## src/rtl/seq_signed_divider.sv

```systemverilog
`default_nettype none
// ============================================================================
// Module   : seq_signed_divider
// Summary  : Iterative restoring signed divider, 2W-bit / W-bit, one step per clk.
// Revision : 1.0
// ============================================================================
module seq_signed_divider #(
  parameter int WIDTH = 32
) (
  input  logic               clk,
  input  logic               rst,
  input  logic               in_valid,
  output logic               in_ready,
  input  logic [2*WIDTH-1:0] dividend,
  input  logic [WIDTH-1:0]   divisor,
  output logic               out_valid,
  input  logic               out_ready,
  output logic [WIDTH-1:0]   quotient,
  output logic [WIDTH-1:0]   remainder,
  output logic               div_by_zero,
  output logic               overflow,
  output logic               busy
);

  localparam int CW = $clog2(WIDTH);

  typedef enum logic [2:0] {
    S_IDLE  = 3'd0,
    S_CHECK = 3'd1,
    S_DIV   = 3'd2,
    S_FIX   = 3'd3,
    S_DONE  = 3'd4
  } state_t;

  state_t               state_q, state_d;
  logic [2*WIDTH-1:0]   dvd_q, dvd_d;
  logic [WIDTH-1:0]     dvs_q, dvs_d;
  logic                 quot_neg_q, quot_neg_d;
  logic                 rem_neg_q, rem_neg_d;
  logic [WIDTH-1:0]     prem_q, prem_d;
  logic [WIDTH-1:0]     shreg_q, shreg_d;
  logic [WIDTH-1:0]     dmag_q, dmag_d;
  logic [CW-1:0]        cnt_q, cnt_d;
  logic [WIDTH-1:0]     quotient_q, quotient_d;
  logic [WIDTH-1:0]     remainder_q, remainder_d;
  logic                 dbz_q, dbz_d;
  logic                 ovf_q, ovf_d;
  logic                 out_valid_q, out_valid_d;

  logic [2*WIDTH-1:0]   dvd_mag;
  logic [WIDTH-1:0]     dvs_mag;
  logic [WIDTH:0]       trial_sh;
  logic [WIDTH:0]       trial_diff;
  logic                 q_too_big;

  always_ff @(posedge clk) begin
    if (rst) begin
      state_q     <= S_IDLE;
      dvd_q       <= '0;
      dvs_q       <= '0;
      quot_neg_q  <= 1'b0;
      rem_neg_q   <= 1'b0;
      prem_q      <= '0;
      shreg_q     <= '0;
      dmag_q      <= '0;
      cnt_q       <= '0;
      quotient_q  <= '0;
      remainder_q <= '0;
      dbz_q       <= 1'b0;
      ovf_q       <= 1'b0;
      out_valid_q <= 1'b0;
    end else begin
      state_q     <= state_d;
      dvd_q       <= dvd_d;
      dvs_q       <= dvs_d;
      quot_neg_q  <= quot_neg_d;
      rem_neg_q   <= rem_neg_d;
      prem_q      <= prem_d;
      shreg_q     <= shreg_d;
      dmag_q      <= dmag_d;
      cnt_q       <= cnt_d;
      quotient_q  <= quotient_d;
      remainder_q <= remainder_d;
      dbz_q       <= dbz_d;
      ovf_q       <= ovf_d;
      out_valid_q <= out_valid_d;
    end
  end

  always_comb begin
    state_d     = state_q;
    dvd_d       = dvd_q;
    dvs_d       = dvs_q;
    quot_neg_d  = quot_neg_q;
    rem_neg_d   = rem_neg_q;
    prem_d      = prem_q;
    shreg_d     = shreg_q;
    dmag_d      = dmag_q;
    cnt_d       = cnt_q;
    quotient_d  = quotient_q;
    remainder_d = remainder_q;
    dbz_d       = dbz_q;
    ovf_d       = ovf_q;
    out_valid_d = out_valid_q;

    // Unsigned magnitudes: the most negative values map onto their exact unsigned value.
    dvd_mag    = dvd_q[2*WIDTH-1] ? -dvd_q : dvd_q;
    dvs_mag    = dvs_q[WIDTH-1] ? -dvs_q : dvs_q;
    trial_sh   = {prem_q, shreg_q[WIDTH-1]};
    trial_diff = trial_sh - {1'b0, dmag_q};
    q_too_big  = quot_neg_q ? (shreg_q[WIDTH-1] & (|shreg_q[WIDTH-2:0]))
                            : shreg_q[WIDTH-1];

    case (state_q)
      S_IDLE: begin
        if (in_valid) begin
          dvd_d       = dividend;
          dvs_d       = divisor;
          quot_neg_d  = dividend[2*WIDTH-1] ^ divisor[WIDTH-1];
          rem_neg_d   = dividend[2*WIDTH-1];
          quotient_d  = '0;
          remainder_d = '0;
          dbz_d       = 1'b0;
          ovf_d       = 1'b0;
          state_d     = S_CHECK;
        end
      end
      S_CHECK: begin
        // Early-exit cases pass through FIX so every result leaves via one registered stage.
        if (dvs_q == '0) begin
          dbz_d       = 1'b1;
          remainder_d = dvd_q[WIDTH-1:0];
          state_d     = S_FIX;
        end else if (dvd_mag[2*WIDTH-1:WIDTH] >= dvs_mag) begin
          ovf_d   = 1'b1;
          state_d = S_FIX;
        end else begin
          prem_d  = dvd_mag[2*WIDTH-1:WIDTH];
          shreg_d = dvd_mag[WIDTH-1:0];
          dmag_d  = dvs_mag;
          cnt_d   = '0;
          state_d = S_DIV;
        end
      end
      S_DIV: begin
        // Low dividend bits shift out of shreg while quotient bits shift in behind them.
        if (!trial_diff[WIDTH]) begin
          prem_d  = trial_diff[WIDTH-1:0];
          shreg_d = {shreg_q[WIDTH-2:0], 1'b1};
        end else begin
          prem_d  = trial_sh[WIDTH-1:0];
          shreg_d = {shreg_q[WIDTH-2:0], 1'b0};
        end
        cnt_d = cnt_q + CW'(1);
        if (cnt_q == CW'(WIDTH-1)) begin
          state_d = S_FIX;
        end
      end
      S_FIX: begin
        if (!(dbz_q || ovf_q)) begin
          if (q_too_big) begin
            ovf_d = 1'b1;
          end else begin
            quotient_d  = quot_neg_q ? -shreg_q : shreg_q;
            remainder_d = rem_neg_q ? -prem_q : prem_q;
          end
        end
        out_valid_d = 1'b1;
        state_d     = S_DONE;
      end
      S_DONE: begin
        if (out_ready) begin
          out_valid_d = 1'b0;
          state_d     = S_IDLE;
        end
      end
      default: begin
        state_d = S_IDLE;
      end
    endcase
  end

  assign in_ready    = (state_q == S_IDLE);
  assign busy        = (state_q != S_IDLE);
  assign out_valid   = out_valid_q;
  assign quotient    = quotient_q;
  assign remainder   = remainder_q;
  assign div_by_zero = dbz_q;
  assign overflow    = ovf_q;

endmodule
`default_nettype wire
```

## config.mk

```make
export PLATFORM = ihp-sg13g2
export DESIGN_NAME = seq_signed_divider
export DESIGN_NICKNAME = d
export VERILOG_FILES = /design/src/rtl/seq_signed_divider.sv
export SDC_FILE = /design/constraint.sdc
export NUM_CORES = 1
export LEC_CHECK = 0
export BUFFER_PORTS_ARGS = -buffer_cell sg13g2_buf_2
export CORE_MARGIN = 22
export CORE_UTILIZATION = 40
export DETAILED_ROUTE_END_ITERATION = 10
export PLACE_DENSITY = 0.64
export SKIP_LAST_GASP = 1
export SLEW_MARGIN = 20
export SYNTH_ARGS = -nofsm -noshare
export SYNTH_HDL_FRONTEND = slang
export SYNTH_SLANG_ARGS = --single-unit
```

## constraint.sdc

```tcl
create_clock -name clk -period 7.9 [get_ports clk]
set_input_delay 1.58 -clock clk [delete_from_list [all_inputs] [get_ports clk]]
set_output_delay 1.58 -clock clk [all_outputs]
set_load 0.01 [all_outputs]
```

## ihp-sg13g2_excerpts/config.mk

```make
# From ihp-sg13g2/config.mk (excerpt)
# A value set with ?= is a default, which the design's own settings replace.
export DONT_USE_CELLS += \
sg13g2_lgcp_1 \
sg13g2_sighold \
sg13g2_slgcp_1 \
sg13g2_dfrbp_2
export CORE_MARGIN ?= 17.5
export PLACE_DENSITY ?= 0.65
export MIN_ROUTING_LAYER    ?= Metal2
export MAX_ROUTING_LAYER    ?= Metal5
```

## ihp-sg13g2_excerpts/tech.lef

```lef
# From ihp-sg13g2/lef/sg13g2_tech.lef (excerpt)
LAYER Metal2
  TYPE ROUTING ;
  DIRECTION VERTICAL ;
  PITCH 0.48 ;
  WIDTH 0.20 ;
END Metal2
LAYER Metal3
  TYPE ROUTING ;
  DIRECTION HORIZONTAL ;
  PITCH 0.42 ;
  WIDTH 0.20 ;
END Metal3
LAYER Metal4
  TYPE ROUTING ;
  DIRECTION VERTICAL ;
  PITCH 0.48 ;
  WIDTH 0.20 ;
END Metal4
LAYER Metal5
  TYPE ROUTING ;
  DIRECTION HORIZONTAL ;
  PITCH 0.42 ;
  WIDTH 0.20 ;
END Metal5
# From ihp-sg13g2/lef/sg13g2_stdcell.lef (excerpt)
SITE CoreSite
  CLASS CORE ;
  SIZE 0.48 BY 3.78 ;
END CoreSite
```

## ihp-sg13g2_excerpts/setRC.tcl

```tcl
# From ihp-sg13g2/setRC.tcl (excerpt)
# kohm/um and pF/um, for estimates until the routed wires are extracted.
set_layer_rc -layer Metal2 -resistance 2.53519E-03 -capacitance 1.69121E-04
set_layer_rc -layer Metal3 -resistance 1.54329E-03 -capacitance 1.82832E-04
set_layer_rc -layer Metal4 -resistance 6.31424E-04 -capacitance 1.66454E-04
set_layer_rc -layer Metal5 -resistance 6.84051E-04 -capacitance 8.57431E-05
set_wire_rc -signal -resistance 2.07259E-03 -capacitance 1.73072E-04
set_wire_rc -clock -resistance 2.48603E-03 -capacitance 1.44812E-04
```

## ihp-sg13g2_excerpts/cells.lib

```liberty
/* Parts of the Liberty data used for synthesis and timing (excerpt, values as in the source).
   Cells: for some kinds of gate, the type with the most total area after synthesis of the first
   run. Some cells of the worst setup path after layout of the first run are included. Some of that
   path's arcs have their delay table, with only the index points near the path's slews and loads.
   Where several tables fit an arc's edges, the slowest sets its delay; tables that set no delay on
   this path are left out. Further tables are examples, with their first few index points only.
   Other cells, attributes and tables are omitted. */
/* ihp-sg13g2/lib/sg13g2_stdcell_typ_1p20V_25C.lib */
library (sg13g2_stdcell_typ_1p20V_25C) {
  delay_model : table_lookup;
  capacitive_load_unit (1,pf);
  leakage_power_unit : "1pW";
  time_unit : "1ns";
  voltage_unit : "1V";
  input_threshold_pct_fall : 50;
  input_threshold_pct_rise : 50;
  nom_temperature : 25;
  nom_voltage : 1.2;
  output_threshold_pct_fall : 50;
  output_threshold_pct_rise : 50;
  slew_lower_threshold_pct_fall : 20;
  slew_lower_threshold_pct_rise : 20;
  slew_upper_threshold_pct_fall : 80;
  slew_upper_threshold_pct_rise : 80;
  operating_conditions (sg13g2_stdcell_typ_1p20V_25C) {
    process : 1;
    temperature : 25;
    voltage : 1.2;
  }
  lu_table_template (TIMING_DELAY_7x7ds1) {
    variable_1 : input_net_transition;
    variable_2 : total_output_net_capacitance;
  }
  power_lut_template (passive_POWER_7x1ds1) {
    variable_1 : input_transition_time;
  }
  cell (sg13g2_a21oi_1) {
    area : 9.072;
    cell_leakage_power : 114.477;
    pin (Y) {
      direction : "output";
      function : "!((A1*A2)+B1)";
      max_capacitance : 0.3;
    }
    pin (A1) {
      direction : "input";
      capacitance : 0.00301392;
    }
    pin (A2) {
      direction : "input";
      capacitance : 0.00304949;
    }
    pin (B1) {
      direction : "input";
      capacitance : 0.00287829;
    }
  }
  cell (sg13g2_a221oi_1) {
    area : 14.5152;
    pin (Y) {
      direction : "output";
      function : "!((A1*A2)+(B1*B2)+C1)";
      max_capacitance : 0.3;
      timing () {
        related_pin : "B2";
        timing_sense : negative_unate;
        timing_type : combinational;
        when : "(A1 * !A2 * B1 * !C1)";
        cell_fall (TIMING_DELAY_7x7ds1) {
          index_1 ("0.0966, 0.174, 0.3294");
          index_2 ("0.001, 0.0234");
          values ( \
            "0.0800068, 0.18212", \
            "0.100425, 0.214726", \
            "0.129374, 0.268733" \
          );
        }
      }
    }
    pin (A1) {
      direction : "input";
      capacitance : 0.00296655;
    }
    pin (A2) {
      direction : "input";
      capacitance : 0.00300247;
    }
    pin (B1) {
      direction : "input";
      capacitance : 0.00292453;
    }
    pin (B2) {
      direction : "input";
      capacitance : 0.00302059;
    }
    pin (C1) {
      direction : "input";
      capacitance : 0.0028559;
    }
  }
  cell (sg13g2_buf_1) {
    area : 7.2576;
    cell_leakage_power : 110.317;
    pin (X) {
      direction : "output";
      function : "A";
      max_capacitance : 0.3;
    }
    pin (A) {
      direction : "input";
      capacitance : 0.00226339;
    }
  }
  cell (sg13g2_dfrbpq_1) {
    area : 48.9888;
    cell_leakage_power : 510.516;
    pin (Q) {
      direction : "output";
      function : "IQ";
      max_capacitance : 0.3;
      timing () {
        related_pin : "CLK";
        timing_sense : non_unate;
        timing_type : rising_edge;
        cell_fall (TIMING_DELAY_7x7ds1) {
          index_1 ("0.0186, 0.0966");
          index_2 ("0.001, 0.0234, 0.039, 0.0648");
          values ( \
            "0.154285, 0.209118, 0.243731, 0.300859", \
            "0.191894, 0.246853, 0.281603, 0.338701" \
          );
        }
      }
    }
    pin (CLK) {
      direction : "input";
      capacitance : 0.00276968;
      internal_power () {
        rise_power (passive_POWER_7x1ds1) {
          index_1 ("0.0186, 0.0966, 0.174");
          values ( \
            "0.0110468, 0.0106605, 0.0106869" \
          );
        }
      }
    }
    pin (D) {
      direction : "input";
      capacitance : 0.00141962;
    }
    pin (RESET_B) {
      direction : "input";
      capacitance : 0.00508666;
    }
    ff (IQ,IQN) {
      clear : "RESET_B'";
      clocked_on : "CLK";
      next_state : "D";
    }
  }
  cell (sg13g2_nand2_1) {
    area : 7.2576;
    cell_leakage_power : 81.2456;
    pin (Y) {
      direction : "output";
      function : "!(A*B)";
      max_capacitance : 0.3;
      timing () {
        related_pin : "B";
        timing_sense : negative_unate;
        timing_type : combinational;
        cell_rise (TIMING_DELAY_7x7ds1) {
          index_1 ("0.0186, 0.0966, 0.174");
          index_2 ("0.001, 0.0234, 0.039");
          values ( \
            "0.0264791, 0.090237, 0.133536", \
            "0.0522366, 0.133473, 0.178013", \
            "0.0659379, 0.1681, 0.217453" \
          );
        }
      }
    }
    pin (A) {
      direction : "input";
      capacitance : 0.00288593;
    }
    pin (B) {
      direction : "input";
      capacitance : 0.00297812;
    }
  }
  cell (sg13g2_nor4_1) {
    area : 10.8864;
    pin (Y) {
      direction : "output";
      function : "!(A+B+C+D)";
      max_capacitance : 0.3;
      timing () {
        related_pin : "C";
        timing_sense : negative_unate;
        timing_type : combinational;
        cell_rise (TIMING_DELAY_7x7ds1) {
          index_1 ("0.0186, 0.0966");
          index_2 ("0.0234, 0.039, 0.0648");
          values ( \
            "0.364548, 0.54786, 0.850522", \
            "0.390387, 0.574334, 0.877756" \
          );
        }
      }
    }
    pin (A) {
      direction : "input";
      capacitance : 0.00298675;
    }
    pin (B) {
      direction : "input";
      capacitance : 0.003003;
    }
    pin (C) {
      direction : "input";
      capacitance : 0.00297233;
    }
    pin (D) {
      direction : "input";
      capacitance : 0.00283259;
    }
  }
  cell (sg13g2_o21ai_1) {
    area : 9.072;
    pin (Y) {
      direction : "output";
      function : "!((A1+A2)*B1)";
      max_capacitance : 0.3;
      timing () {
        related_pin : "A2";
        timing_sense : negative_unate;
        timing_type : combinational;
        cell_fall (TIMING_DELAY_7x7ds1) {
          index_1 ("0.0966, 0.174");
          index_2 ("0.001, 0.0234, 0.039");
          values ( \
            "0.0625656, 0.168741, 0.233757", \
            "0.0752713, 0.197652, 0.26575" \
          );
        }
      }
    }
    pin (A1) {
      direction : "input";
      capacitance : 0.00337155;
    }
    pin (A2) {
      direction : "input";
      capacitance : 0.0033406;
    }
    pin (B1) {
      direction : "input";
      capacitance : 0.00320963;
    }
  }
  cell (sg13g2_or4_1) {
    area : 14.5152;
    pin (X) {
      direction : "output";
      function : "(A+B+C+D)";
      max_capacitance : 0.3;
      timing () {
        related_pin : "A";
        timing_sense : positive_unate;
        timing_type : combinational;
        cell_fall (TIMING_DELAY_7x7ds1) {
          index_1 ("0.0966, 0.174");
          index_2 ("0.001, 0.0234, 0.039");
          values ( \
            "0.21251, 0.299456, 0.341238", \
            "0.231399, 0.318971, 0.360401" \
          );
        }
      }
    }
    pin (A) {
      direction : "input";
      capacitance : 0.00258785;
    }
    pin (B) {
      direction : "input";
      capacitance : 0.00249715;
    }
    pin (C) {
      direction : "input";
      capacitance : 0.00246439;
    }
    pin (D) {
      direction : "input";
      capacitance : 0.00238229;
    }
  }
  cell (sg13g2_xnor2_1) {
    area : 14.5152;
    cell_leakage_power : 194.767;
    pin (Y) {
      direction : "output";
      function : "!(A^B)";
      max_capacitance : 0.3;
    }
    pin (A) {
      direction : "input";
      capacitance : 0.00562179;
    }
    pin (B) {
      direction : "input";
      capacitance : 0.00508831;
    }
  }
}
```

== Cells and area after synthesis of the first run, for the excerpt's cell types ==
Instances and area
  dfrbpq_1: number 268, area of all instances 13129.0 µm²
  nand2_1: number 441, area of all instances 3200.6 µm²
  a21oi_1: number 271, area of all instances 2458.5 µm²
  xnor2_1: number 148, area of all instances 2148.2 µm²
  buf_1: number 251, area of all instances 1821.7 µm²
  o21ai_1: number 189, area of all instances 1714.6 µm²
  a221oi_1: number 39, area of all instances 566.1 µm²
  or4_1: number 27, area of all instances 391.9 µm²
  nor4_1: number 21, area of all instances 228.6 µm²
  types not in the excerpt (30): number 995, area of all instances 10077.7 µm²
  all cells: number 2650, area of all instances 35737.0 µm²

== Cell delays on the worst setup path of the routed design of the first run ==
Extracted parasitics: loads include the wires, and delays are computed at the effective capacitance, not at the whole load.
Start of the path
  path type: register -> register
  clock arrival at the launching flip-flop: 0.2777 ns
Arcs
  dfrbpq_1: arc CLK to Q, edge in and out rise to fall, wire delay to the input 0.0000 ns, slew at the input 0.0260 ns, fanout 6, output load 0.0327 pF, cell delay 0.2331 ns
  or4_1: arc A to X, edge in and out fall to fall, wire delay to the input 0.0004 ns, slew at the input 0.1055 ns, fanout 2, output load 0.0115 pF, cell delay 0.2552 ns
  nor4_1: arc C to Y, edge in and out fall to rise, wire delay to the input 0.0001 ns, slew at the input 0.0679 ns, fanout 3, output load 0.0344 pF, cell delay 0.5091 ns
  inv_1: arc A to Y, edge in and out rise to fall, wire delay to the input 0.0017 ns, slew at the input 0.6086 ns, fanout 3, output load 0.0155 pF, cell delay 0.2035 ns
  or4_1: arc B to X, edge in and out fall to fall, wire delay to the input 0.0002 ns, slew at the input 0.1654 ns, fanout 3, output load 0.0174 pF, cell delay 0.2894 ns
  buf_1: arc A to X, edge in and out fall to fall, wire delay to the input 0.0005 ns, slew at the input 0.0938 ns, fanout 8, output load 0.0374 pF, cell delay 0.1716 ns
  o21ai_1: arc A2 to Y, edge in and out fall to rise, wire delay to the input 0.0009 ns, slew at the input 0.1213 ns, fanout 1, output load 0.0055 pF, cell delay 0.1284 ns
  xnor2_1: arc B to Y, edge in and out rise to fall, wire delay to the input 0.0000 ns, slew at the input 0.1042 ns, fanout 7, output load 0.0347 pF, cell delay 0.2236 ns
  a22oi_1: arc A2 to Y, edge in and out fall to rise, wire delay to the input 0.0001 ns, slew at the input 0.2140 ns, fanout 1, output load 0.0073 pF, cell delay 0.1590 ns
  o21ai_1: arc A2 to Y, edge in and out rise to fall, wire delay to the input 0.0001 ns, slew at the input 0.1104 ns, fanout 1, output load 0.0034 pF, cell delay 0.0768 ns
  a21o_1: arc A2 to X, edge in and out fall to fall, wire delay to the input 0.0000 ns, slew at the input 0.0440 ns, fanout 1, output load 0.0038 pF, cell delay 0.1189 ns
  o21ai_1: arc A2 to Y, edge in and out fall to rise, wire delay to the input 0.0000 ns, slew at the input 0.0300 ns, fanout 1, output load 0.0132 pF, cell delay 0.1492 ns
  a221oi_1: arc B2 to Y, edge in and out rise to fall, wire delay to the input 0.0003 ns, slew at the input 0.1608 ns, fanout 1, output load 0.0071 pF, cell delay 0.1273 ns
  or4_1: arc B to X, edge in and out fall to fall, wire delay to the input 0.0001 ns, slew at the input 0.0993 ns, fanout 2, output load 0.0100 pF, cell delay 0.2435 ns
  a21oi_2: arc A2 to Y, edge in and out fall to rise, wire delay to the input 0.0000 ns, slew at the input 0.0628 ns, fanout 6, output load 0.0184 pF, cell delay 0.1189 ns
  buf_1: arc A to X, edge in and out rise to rise, wire delay to the input 0.0002 ns, slew at the input 0.1102 ns, fanout 8, output load 0.0333 pF, cell delay 0.1803 ns
  buf_1: arc A to X, edge in and out rise to rise, wire delay to the input 0.0006 ns, slew at the input 0.1414 ns, fanout 8, output load 0.0338 pF, cell delay 0.1905 ns
  buf_1: arc A to X, edge in and out rise to rise, wire delay to the input 0.0008 ns, slew at the input 0.1439 ns, fanout 6, output load 0.0225 pF, cell delay 0.1596 ns
  buf_1: arc A to X, edge in and out rise to rise, wire delay to the input 0.0002 ns, slew at the input 0.0996 ns, fanout 8, output load 0.0341 pF, cell delay 0.1796 ns
  buf_1: arc A to X, edge in and out rise to rise, wire delay to the input 0.0005 ns, slew at the input 0.1446 ns, fanout 8, output load 0.0367 pF, cell delay 0.1995 ns
  mux2_1: arc S to X, edge in and out rise to fall, wire delay to the input 0.0003 ns, slew at the input 0.1552 ns, fanout 1, output load 0.0077 pF, cell delay 0.2079 ns
  nand2_1: arc B to Y, edge in and out fall to rise, wire delay to the input 0.0001 ns, slew at the input 0.0480 ns, fanout 1, output load 0.0037 pF, cell delay 0.0446 ns
  nand3_1: arc A to Y, edge in and out rise to fall, wire delay to the input 0.0000 ns, slew at the input 0.0428 ns, fanout 1, output load 0.0033 pF, cell delay 0.0663 ns
At the end point
  data arrival time: 4.5208 ns
  required time: 8.0449 ns
  path slack: 3.5241 ns

==> impl_metrics.env, run 1 <==
export IMPL_ys_flop_type="dfrbpq_1"
export IMPL_fmaxAchievable_mhz=228.5
export IMPL_dp_slack_ns=3.509
export IMPL_syn_inst=2650
export IMPL_hpwlAfterDp_um=70670
export IMPL_nets=3091
export IMPL_crit_family="simple AND/OR/NAND/NOR gates"
export IMPL_intPower_mw=4.491
export IMPL_max_stage_delay_ns=0.51
export IMPL_required_ns=8.04
export IMPL_core_area_mm2=0.08803
export IMPL_antenna_found_initial=0
export IMPL_relSlewSlack_pct=75.73
export IMPL_pwr_share_clk_pct=18.5
export IMPL_crit_arrival_ns=4.52
export IMPL_ant_nets=0
export IMPL_diodes=0
export IMPL_tap_cells=0
export IMPL_drive_above_1_share_pct=8.111
export IMPL_p_leak_nw=3186
export IMPL_portBuffers=168
export IMPL_cts_hold_buf=0
export IMPL_die_x_um=342.9
export IMPL_pwr_share_seq_pct=35.0
export IMPL_gp_congestion=0.5280
export IMPL_netlist_area_leader_share_pct=36.74
export IMPL_die_y_um=342.9
export IMPL_area_delta_synth_final_pct=10.95
export IMPL_num_io_pins=169
export IMPL_synth_area_mux_share_pct=1.015
export IMPL_yosysWarnings=1
export IMPL_synth_area_leaders="dfrbpq_1 (37%), nand2_1 (9.0%), a21oi_1 (6.9%)"
export IMPL_period_needed_ns=4.376
export IMPL_hold_path_depth=2
export IMPL_drt_iter0_drc=1130
export IMPL_cts_tree="done"
export IMPL_crit_buf_inv=7
export IMPL_cp_max_fo=8
export IMPL_worstReg2RegStart="dvd_q[18]"
export IMPL_grt_util_all_layers_pct=9.335
export IMPL_synth_simple_gate_area_share_pct=28.29
export IMPL_worstHoldPathType="reg -> reg"
export IMPL_hold_end="remainder[22]"
export IMPL_switchingPower_mw=2.837
export IMPL_drt_metal2_wl_um=40150
export IMPL_worst_setup_path_type="reg -> reg"
export IMPL_ys_ff_latch=268
export IMPL_synth_comb_area_leader="simple AND/OR/NAND/NOR gates"
export IMPL_critPathCaptureType="flop"
export IMPL_p_total_mw=7.331
export IMPL_drv_fanout=0
export IMPL_synth_xor_area_share_pct=8.448
export IMPL_hold_viol=0
export IMPL_synth_compound_area_share_pct=15.23
export IMPL_dr_pass1_iters=5
export IMPL_status="completed"
export IMPL_fin_skew_ns=0.01429
export IMPL_ys_types=39
export IMPL_yosysTopAreaCell="dfrbpq_1"
export IMPL_cts_resized=0
export IMPL_wl_metal3_um=41660
export IMPL_ys_seq_area_share_pct=36.74
export IMPL_period_share_pct=55.39
export IMPL_hold_start="remainder[22]"
export IMPL_row_count=78
export IMPL_drv_cap=0
export IMPL_die_area_mm2=0.1176
export IMPL_vdd_drop_max_uv=3984
export IMPL_netlist_area_mm2=0.03574
export IMPL_reg2reg_slack_ns=3.52
export IMPL_finalSetupViolCount=0
export IMPL_numCtsBuffers=43
export IMPL_p_sw_share_pct=38.70
export IMPL_vias=18519
export IMPL_cts_post_setup_buffers_inserted=0
export IMPL_cts_num_sinks=268
export IMPL_grt_setup_unrepaired="no"
export IMPL_avgViaCountPerCell=6.181
export IMPL_cts_root_buf="buf_16"
export IMPL_worst_slack_ns=3.524
export IMPL_crit_chain="or4_1, nor4_1, inv_1, or4_1, buf_1, o21ai_1, xnor2_1, a22oi_1, o21ai_1, a21o_1, o21ai_1, a221oi_1, or4_1, a21oi_2, buf_1, buf_1, buf_1, buf_1, buf_1, mux2_1, nand2_1, nand3_1"
export IMPL_gr_total_overflow=0
export IMPL_grt_first_pass_wirelength_um=128800
export IMPL_insertion_delay_ns=0.28
export IMPL_final_util_pct=45.04
export IMPL_maxSlewViolCount=0
export IMPL_slowest_stage="nor4_1"
export IMPL_finalSetupTns_ns=0
export IMPL_metal4WireLength_um=3845
export IMPL_drcViolationCount=0
export IMPL_avgSynthCellArea_um2=13.49
export IMPL_wl_per_cell_um=28.60
export IMPL_htree_levels=3
export IMPL_path_clk_slew_ns=0.03
export IMPL_routed_wl_um=85690
export IMPL_r2r_end="prem_q[9]"
export IMPL_reg2reg_depth=22
export IMPL_crit_path_start_kind="flop"
export IMPL_grt_max_degree=9
export IMPL_worst_pin_slew_ns=0.6086
export IMPL_start_util_pct=40.60
export IMPL_combPwrFrac_pct=46.5
export IMPL_grt_pass1_vias=18453
export IMPL_clockBufferDepth=3
export IMPL_p_per_area_mw_per_mm2=184.9
export IMPL_cpMostUsedCell="buf_1"
## state kept, by name (all words and copies together), names as in the netlist, 3 cells and up
name,count
state_q,3
remainder,32
dmag_q,32
dvs_q,32
dvd_q,64
prem_q,32
quotient,32
cnt_q,5
shreg_q,32
## power by group through the flow
stage	clock [mW]	combinational, mW	sequential, mW
finish	1.36	3.41	2.56
CTS	1.36	3.37	2.56
global route	1.41	3.76	2.60
detailed placement	0	3.35	2.58
global placement	0	3.28	2.56
floorplan	0	3.04	2.35
## cell type report
type	instances	area, um^2
clock inverter	1	10.89
timing repair buffer	377	3041
fill	5437	48380
inverter	66	362.9
multi-input combinational	1967	18940
clock buffer	49	2223
sequential	268	13130
tie	268	1945
## worst max-delay path by stage
stage               from         to  slack [ns]  depth (start not counted)
3_5_place_dp   dvd_q[18]  prem_q[9]        3.51                         22
2_1_floorplan  dmag_q[0]  prem_q[9]        4.90                         24
4_1_cts        dvd_q[18]  prem_q[9]        3.46                         22
6_report       dvd_q[18]  prem_q[9]        3.52                         22
3_3_place_gp   dvd_q[18]  prem_q[9]        3.65                         22
5_1_grt        dvd_q[18]  prem_q[9]        3.10                         22
## cells by family (layout without fill, tap and decap cells)
| logic type | Yosys count | count (layout) |
|---|---|---|
| muxes | 20 | 20 |
| other | 1 | 268 |
| DFF | 268 | 268 |
| and+or+nand+nor | 1180 | 1180 |
| AOI/OAI and AO/OA | 559 | 559 |
| buffers and inverters | 414 | 493 |
| xor gates and xnor gates | 208 | 208 |
## per-stage QoR
step                      instances  instance area, um^2  hold WS [ns]
after global routing           2996                39650        0.3126
after floorplan                2917                37680        0.2731
after CTS                      2996                39650        0.2946
final                          2996                39650        0.2912
after detailed placement       2946                37420        0.2875
after global placement         2946                37420        0.2789
## worst register-to-register path: cells and delay by family (launching register included)
family / cells / stage delay (ns)
DFF: 1 / 0.23
muxes: 1 / 0.21
buffers and inverters: 7 / 1.29
and+or+nand+nor: 6 / 1.41
xor gates and xnor gates: 1 / 0.22
AOI/OAI and AO/OA: 7 / 0.89
## layer usage
metal	up-vias	GRT usage [%]	part of all wire (%)
Metal1	9413	-	-
Metal2	8504	20.98	47
Metal3	594	16.39	49
Metal4	8	0.4192	4.5
Metal5	-	0	0.033
## cells in the mapped netlist, types with 20 or more instances
cell	n
nand2_1	441
a21oi_1	271
dfrbpq_1	268
buf_1	251
nor2_1	221
o21ai_1	189
xnor2_1	148
nor3_1	108
nand3_1	88
inv_1	64
xor2_1	60
nand2b_1	51
nor2b_1	49
or2_1	41
a221oi_1	39
buf_2	39
a22oi_1	34
and2_1	34
buf_4	34
or4_1	27
a21o_1	23
buf_8	21
nor4_1	21
mux2_1	20
## layout by cell type (no fill, tap or decap), types with 88 or more instances in the layout
cell type,synthesis,layout
a21oi_1,271,271
buf_1,251,209
tiehi,1,268
nor3_1,108,108
nor2_1,221,221
o21ai_1,189,189
nand3_1,88,88
buf_2,39,168
xnor2_1,148,148
dfrbpq_1,268,268
nand2_1,441,441
(Power assumes the default switching activity.)
==> run 2, diff against run 1 <==
==> constraint.sdc (replaced) <==
create_clock -name clk -period 4.1 [get_ports clk]
set_input_delay 0.82 -clock clk [delete_from_list [all_inputs] [get_ports clk]]
set_output_delay 0.82 -clock clk [all_outputs]
set_load 0.01 [all_outputs]
==> run 2 against run 1 <==
Clock power is 92% higher; utilization is 0.36 points higher; global-route usage up 0.21 points; hold slack got worse by 0.0028 ns; first-iteration DRC count is 3.6% higher; count of clock-buffer cells in the layout stayed put; die area did not move; clock skew shrank 0.0041 ns; setup slack got worse by 3.3 ns; power grew 95%; register-to-register slack got worse by 3.3 ns.
==> impl_metrics.env, run 2 (synthesis gave the netlist of run 1 again) <==
export IMPL_status="completed"
export IMPL_die_area_mm2=0.1176
export IMPL_period_needed_ns=3.840
export IMPL_gp_congestion=0.5206
export IMPL_relSlewSlack_pct=82.25
export IMPL_reg2reg_slack_ns=0.26
export IMPL_largest_reg_flops=64
export IMPL_p_leak_nw=3164
export IMPL_fin_skew_ns=0.01016
export IMPL_finalSetupViolCount=0
export IMPL_hold_ws_ns=0.2883
export IMPL_die_x_um=342.9
export IMPL_finalNonFillerCells=3029
export IMPL_cts_num_sinks=268
export IMPL_row_count=78
export IMPL_slowest_stage="nor4_1"
export IMPL_antenna_found_initial=0
export IMPL_ant_nets=0
export IMPL_fmaxAchievable_mhz=260.4
export IMPL_hpwlAfterDp_um=71550
export IMPL_tap_cells=0
export IMPL_critPathCaptureType="flop"
export IMPL_p_per_area_mw_per_mm2=357.7
export IMPL_gr_total_overflow=0
export IMPL_wl_per_cell_um=28.83
export IMPL_start_util_pct=40.60
export IMPL_p_total_mw=14.30
export IMPL_vias=18477
export IMPL_worstHoldPathType="reg -> reg"
export IMPL_mostFrequentLayoutCell="nand2_1"
export IMPL_avgViaCountPerCell=6.100
export IMPL_cts_tree="done"
export IMPL_grt_first_pass_wirelength_um=131000
export IMPL_routed_wl_um=87310
export IMPL_area_delta_synth_final_pct=11.84
export IMPL_crit_chain="nor4_1, nand3_1, buf_4, nor3_2, and4_1, buf_1, nand4_1, o21ai_1, nor4_1, nor3_2, nand2_1, a21o_1, or4_1, a21oi_2, buf_1, buf_1, nand2_1, o21ai_1, nand2_1, a21oi_1"
export IMPL_nets=3124
export IMPL_crit_family="simple AND/OR/NAND/NOR gates"
export IMPL_crit_arrival_ns=3.93
export IMPL_die_y_um=342.9
export IMPL_drive_above_1_share_pct=8.584
export IMPL_cp_max_fo=8
export IMPL_period_share_pct=93.66
export IMPL_required_ns=4.19
export IMPL_place_area_mm2=0.03765
export IMPL_grt_pass1_vias=18534
export IMPL_clockBufferDepth=3
export IMPL_drv_fanout=0
export IMPL_layout_common_cells="nand2_1 (441), a21oi_1 (271), dfrbpq_1 (268), tiehi (268), buf_1 (226)"
export IMPL_worst_pin_slew_ns=0.4450
export IMPL_crit_buf_inv=4
export IMPL_htree_levels=3
export IMPL_diodes=0
export IMPL_numCtsBuffers=43
export IMPL_drv_cap=0
export IMPL_final_cell_area_mm2=0.03997
export IMPL_portBuffers=168
export IMPL_finalSetupTns_ns=0
export IMPL_top_register="dvd_q"
export IMPL_insertion_delay_ns=0.28
export IMPL_dp_cells=2972
export IMPL_worst_setup_path_type="reg -> reg"
export IMPL_drt_iter0_drc=1171
export IMPL_cts_root_buf="buf_16"
export IMPL_maxSlewViolCount=0
export IMPL_crit_path_start_kind="flop"
export IMPL_hold_viol=0
export IMPL_fillers=5432
export IMPL_drcViolationCount=0
export IMPL_dr_pass1_iters=5
export IMPL_path_clk_slew_ns=0.03
export IMPL_num_io_pins=169
export IMPL_max_stage_delay_ns=0.39
export IMPL_core_area_mm2=0.08803
export IMPL_grt_util_all_layers_pct=9.546
export IMPL_vdd_drop_max_uv=9098
export IMPL_grt_max_degree=9
==> run 2: layout make-up <==
class,count,area [um^2],share of cell area [%]
Inverter,66,362.9,0.9079
Clock buffer,49,2223,5.561
Sequential cell,268,13130,32.85
Clock inverter,1,10.89,0.02724
Multi-Input combinational cell,1967,18950,47.41
Timing Repair Buffer,410,3349,8.380
Tie cell,268,1945,4.866
==> run 2: worst paths after layout <==
| check | start | endpoint | cells after the start |
|---|---|---|---|
| setup / recovery | dvd_q[9] | shreg_q[31] | 20 |
| hold / removal | state_q[2] | state_q[0] | 1 |
| setup reg to reg | dvd_q[9] | shreg_q[31] | 20 |
| hold reg to reg | state_q[2] | state_q[0] | 1 |
==> run 2: layer usage <==
layer	vias to the layer above	global-route usage [%]	part of all wire (%)	routed length, um
Metal5	-	0	0.29	249
Metal4	21	0.2313	4.2	3691
Metal3	553	16.53	48	41710
Metal2	8428	21.94	48	41660
Metal1	9475	-	-	-
==> run 2: stage by stage <==
| step | worst slack (ns) | util, % |
|---|---|---|
| floorplan | 1.096 | - |
| global placement | 0.02291 | 42.77 |
| detailed placement | -0.01229 | 42.77 |
| CTS | 0.06347 | 45.32 |
| global route | -0.003189 | 45.41 |
| finish | 0.2601 | 45.41 |
==> run 2: what timing repair did <==
item,CTS,global route
pin swaps,0,4
setup buffers,0,7
cloned,0,0
hold buffers,0,0
endpoints found under the setup margin,2,90
gates resized for setup,1,0
==> run 2: power by group <==
part,switching (mW),total [mW],internal [mW]
combinational,4.11,6.76,2.64
sequential,0.550,4.93,4.38
clock,0.869,2.61,1.74
==> run 3, diff against run 2 <==
--- a/config.mk
+++ b/config.mk
@@ -7,9 +7,10 @@
 export LEC_CHECK = 0
 export BUFFER_PORTS_ARGS = -buffer_cell sg13g2_buf_2
 export CORE_MARGIN = 22
-export CORE_UTILIZATION = 40
+export CORE_UTILIZATION = 62
 export DETAILED_ROUTE_END_ITERATION = 10
-export PLACE_DENSITY = 0.64
+export GPL_ROUTABILITY_DRIVEN = 0
+export PLACE_DENSITY = 0.9
 export SKIP_LAST_GASP = 1
 export SLEW_MARGIN = 20
 export SYNTH_ARGS = -nofsm -noshare
==> run 3 against run 2 <==
Combinational power hardly changed; critical path depth is 3 higher; highest routed layer unchanged; utilization is 24 points higher; sequential share of layout area is 0.17 points higher; flip-flop and latch count stayed put; die area is 31% lower; global-route usage is 3.9 points higher; cell count is 0.13% higher; clock skew is 0.0072 ns higher.
==> impl_metrics.env, run 3 (synthesis gave the netlist of run 1 again) <==
export IMPL_area_delta_synth_final_pct=11.26
export IMPL_reg2reg_depth=23
export IMPL_cts_hold_buf=0
export IMPL_layout_common_cells="nand2_1 (441), a21oi_1 (271), dfrbpq_1 (268), tiehi (268), buf_1 (234)"
export IMPL_hold_viol=0
export IMPL_num_io_pins=169
export IMPL_numCtsBuffers=43
export IMPL_switchingPower_mw=5.604
export IMPL_drt_iter0_drc=2032
export IMPL_worst_pin_slew_ns=0.4271
export IMPL_core_area_mm2=0.05715
export IMPL_hpwlAfterDp_um=67680
export IMPL_slowest_stage="or4_1"
export IMPL_fmaxAchievable_mhz=262.4
export IMPL_finalSetupViolCount=0
export IMPL_crit_arrival_ns=3.98
export IMPL_p_sw_share_pct=39.57
export IMPL_dp_cells=2963
export IMPL_p_total_mw=14.16
export IMPL_crit_buf_inv=7
export IMPL_combPwrFrac_pct=47.9
export IMPL_portBuffers=168
export IMPL_cpMostUsedCell="o21ai_1"
export IMPL_finalNonFillerCells=3033
export IMPL_pwr_share_seq_pct=35.1
export IMPL_cp_max_fo=8
export IMPL_mostFrequentLayoutCell="nand2_1"
export IMPL_drive_above_1_share_pct=8.473
export IMPL_grt_util_all_layers_pct=13.49
export IMPL_drv_cap=0
export IMPL_vdd_drop_max_uv=16180
export IMPL_cts_num_sinks=268
export IMPL_maxSlewViolCount=0
export IMPL_nets=3128
export IMPL_top_register="dvd_q"
export IMPL_final_util_pct=69.57
export IMPL_worst_path_stages=23
export IMPL_crit_path_end="prem_q[20]"
export IMPL_status="completed"
export IMPL_wl_per_cell_um=28.33
export IMPL_path_clk_slew_ns=0.03
export IMPL_crit_chain="or4_1, nor4_1, buf_2, inv_1, or4_1, o21ai_1, xnor2_1, buf_1, a22oi_1, nor2b_1, a21o_1, o21ai_1, a221oi_1, or4_1, a21oi_2, buf_2, buf_2, buf_1, buf_1, nand2_1, o21ai_1, nand2_1, o21ai_1"
export IMPL_avgViaCountPerCell=6.602
export IMPL_pwr_share_clk_pct=17.0
export IMPL_drcViolationCount=0
export IMPL_intPower_mw=8.557
export IMPL_period_share_pct=92.95
export IMPL_dr_pass1_iters=6
export IMPL_crit_start="dvd_q[18]"
export IMPL_die_y_um=284.1
export IMPL_start_util_pct=62.53
export IMPL_cts_tree="done"
export IMPL_row_count=63
export IMPL_routed_wl_um=85920
export IMPL_max_stage_delay_ns=0.32
export IMPL_fillers=2603
export IMPL_htree_levels=3
export IMPL_crit_family="simple AND/OR/NAND/NOR gates"
export IMPL_antenna_found_initial=0
export IMPL_grt_first_pass_wirelength_um=130200
export IMPL_vias=20024
export IMPL_critPathCaptureType="flop"
export IMPL_hold_ws_ns=0.2829
export IMPL_p_leak_nw=1331
export IMPL_r2r_end="prem_q[20]"
export IMPL_fin_skew_ns=0.01738
export IMPL_tap_cells=0
export IMPL_p_per_area_mw_per_mm2=356.2
export IMPL_largest_reg_flops=64
export IMPL_finalSetupTns_ns=0
export IMPL_gr_total_overflow=0
export IMPL_cts_root_buf="buf_8"
export IMPL_crit_path_start_kind="flop"
export IMPL_worst_slack_ns=0.2891
export IMPL_grt_setup_unrepaired="no"
export IMPL_reg2reg_slack_ns=0.29
export IMPL_diodes=0
export IMPL_insertion_delay_ns=0.32
export IMPL_drv_fanout=0
export IMPL_final_cell_area_mm2=0.03976
export IMPL_worst_setup_path_type="reg -> reg"
export IMPL_required_ns=4.27
export IMPL_worstReg2RegStart="dvd_q[18]"
export IMPL_period_needed_ns=3.811
export IMPL_worstHoldPathType="reg -> reg"
export IMPL_relSlewSlack_pct=82.97
export IMPL_grt_pass1_vias=18716
export IMPL_place_area_mm2=0.03755
export IMPL_die_x_um=284.1
export IMPL_dp_slack_ns=0.1225
export IMPL_die_area_mm2=0.08071
export IMPL_clockBufferDepth=3
export IMPL_grt_max_degree=9
export IMPL_ant_nets=0
==> run 3: cell types whose count changed in the layout (fill, tap and decap cells not counted) <==
cell	before	now
buf_8	2	9
buf_2	180	179
and4_2	1	2
and4_1	11	10
buf_4	2	1
buf_1	226	234
buf_16	49	40
==> run 3: power groups by stage <==
stage               Combinational [mW]  Clock, mW  Sequential [mW]
floorplan                         5.85          0             4.52
global placement                  6.16          0             4.93
detailed placement                6.42          0             4.97
CTS                               6.53       2.40             4.95
global route                      7.32       2.50             5.02
finish                            6.78       2.41             4.97
==> run 3: metal layers <==
layer   global-route usage (%)  wire length (um)  vias to the layer above
Metal1                       -                 -                     9483
Metal2                   33.32             40130                     9132
Metal3                   21.15             37420                     1371
Metal4                  0.8567              7935                       38
Metal5                       0               431                        -
==> run 3: final cells by class <==
class | count | area [um^2] | share of cell area (%)
Tie cell | 268 | 1945 | 4.892
Clock inverter | 1 | 10.89 | 0.02738
Sequential cell | 268 | 13130 | 33.02
Inverter | 66 | 362.9 | 0.9126
Clock buffer | 49 | 2027 | 5.097
Timing Repair Buffer | 414 | 3337 | 8.392
Multi-Input combinational cell | 1967 | 18950 | 47.66
==> run 3: worst register-to-register path, stage by stage, from the launching register on <==
cell	delay, ns
dfrbpq_1	0.26
or4_1	0.29
nor4_1	0.16
buf_2	0.16
inv_1	0.09
or4_1	0.32
o21ai_1	0.16
xnor2_1	0.20
buf_1	0.12
a22oi_1	0.10
nor2b_1	0.06
a21o_1	0.11
o21ai_1	0.12
a221oi_1	0.14
or4_1	0.26
a21oi_2	0.18
buf_2	0.20
buf_2	0.15
buf_1	0.10
buf_1	0.16
nand2_1	0.10
o21ai_1	0.06
nand2_1	0.12
o21ai_1	0.06
==> run 3: how the worst min path moves through the flow <==
| stage | start | endpoint | slack, ns | cells after the start |
|---|---|---|---|---|
| 5_1_grt | remainder[7] | remainder[7] | 0.31 | 2 |
| 6_report | state_q[2] | state_q[0] | 0.28 | 1 |
| 2_1_floorplan | shreg_q[20] | shreg_q[21] | 0.27 | 2 |
| 3_3_place_gp | state_q[2] | state_q[0] | 0.25 | 1 |
| 3_5_place_dp | state_q[2] | state_q[0] | 0.27 | 1 |
| 4_1_cts | state_q[2] | state_q[0] | 0.29 | 1 |
==> run 3: what timing repair did <==
action | CTS | global route
resized for setup | 0 | 3
endpoints found under the setup margin | 0 | 66
setup buffers | 0 | 20
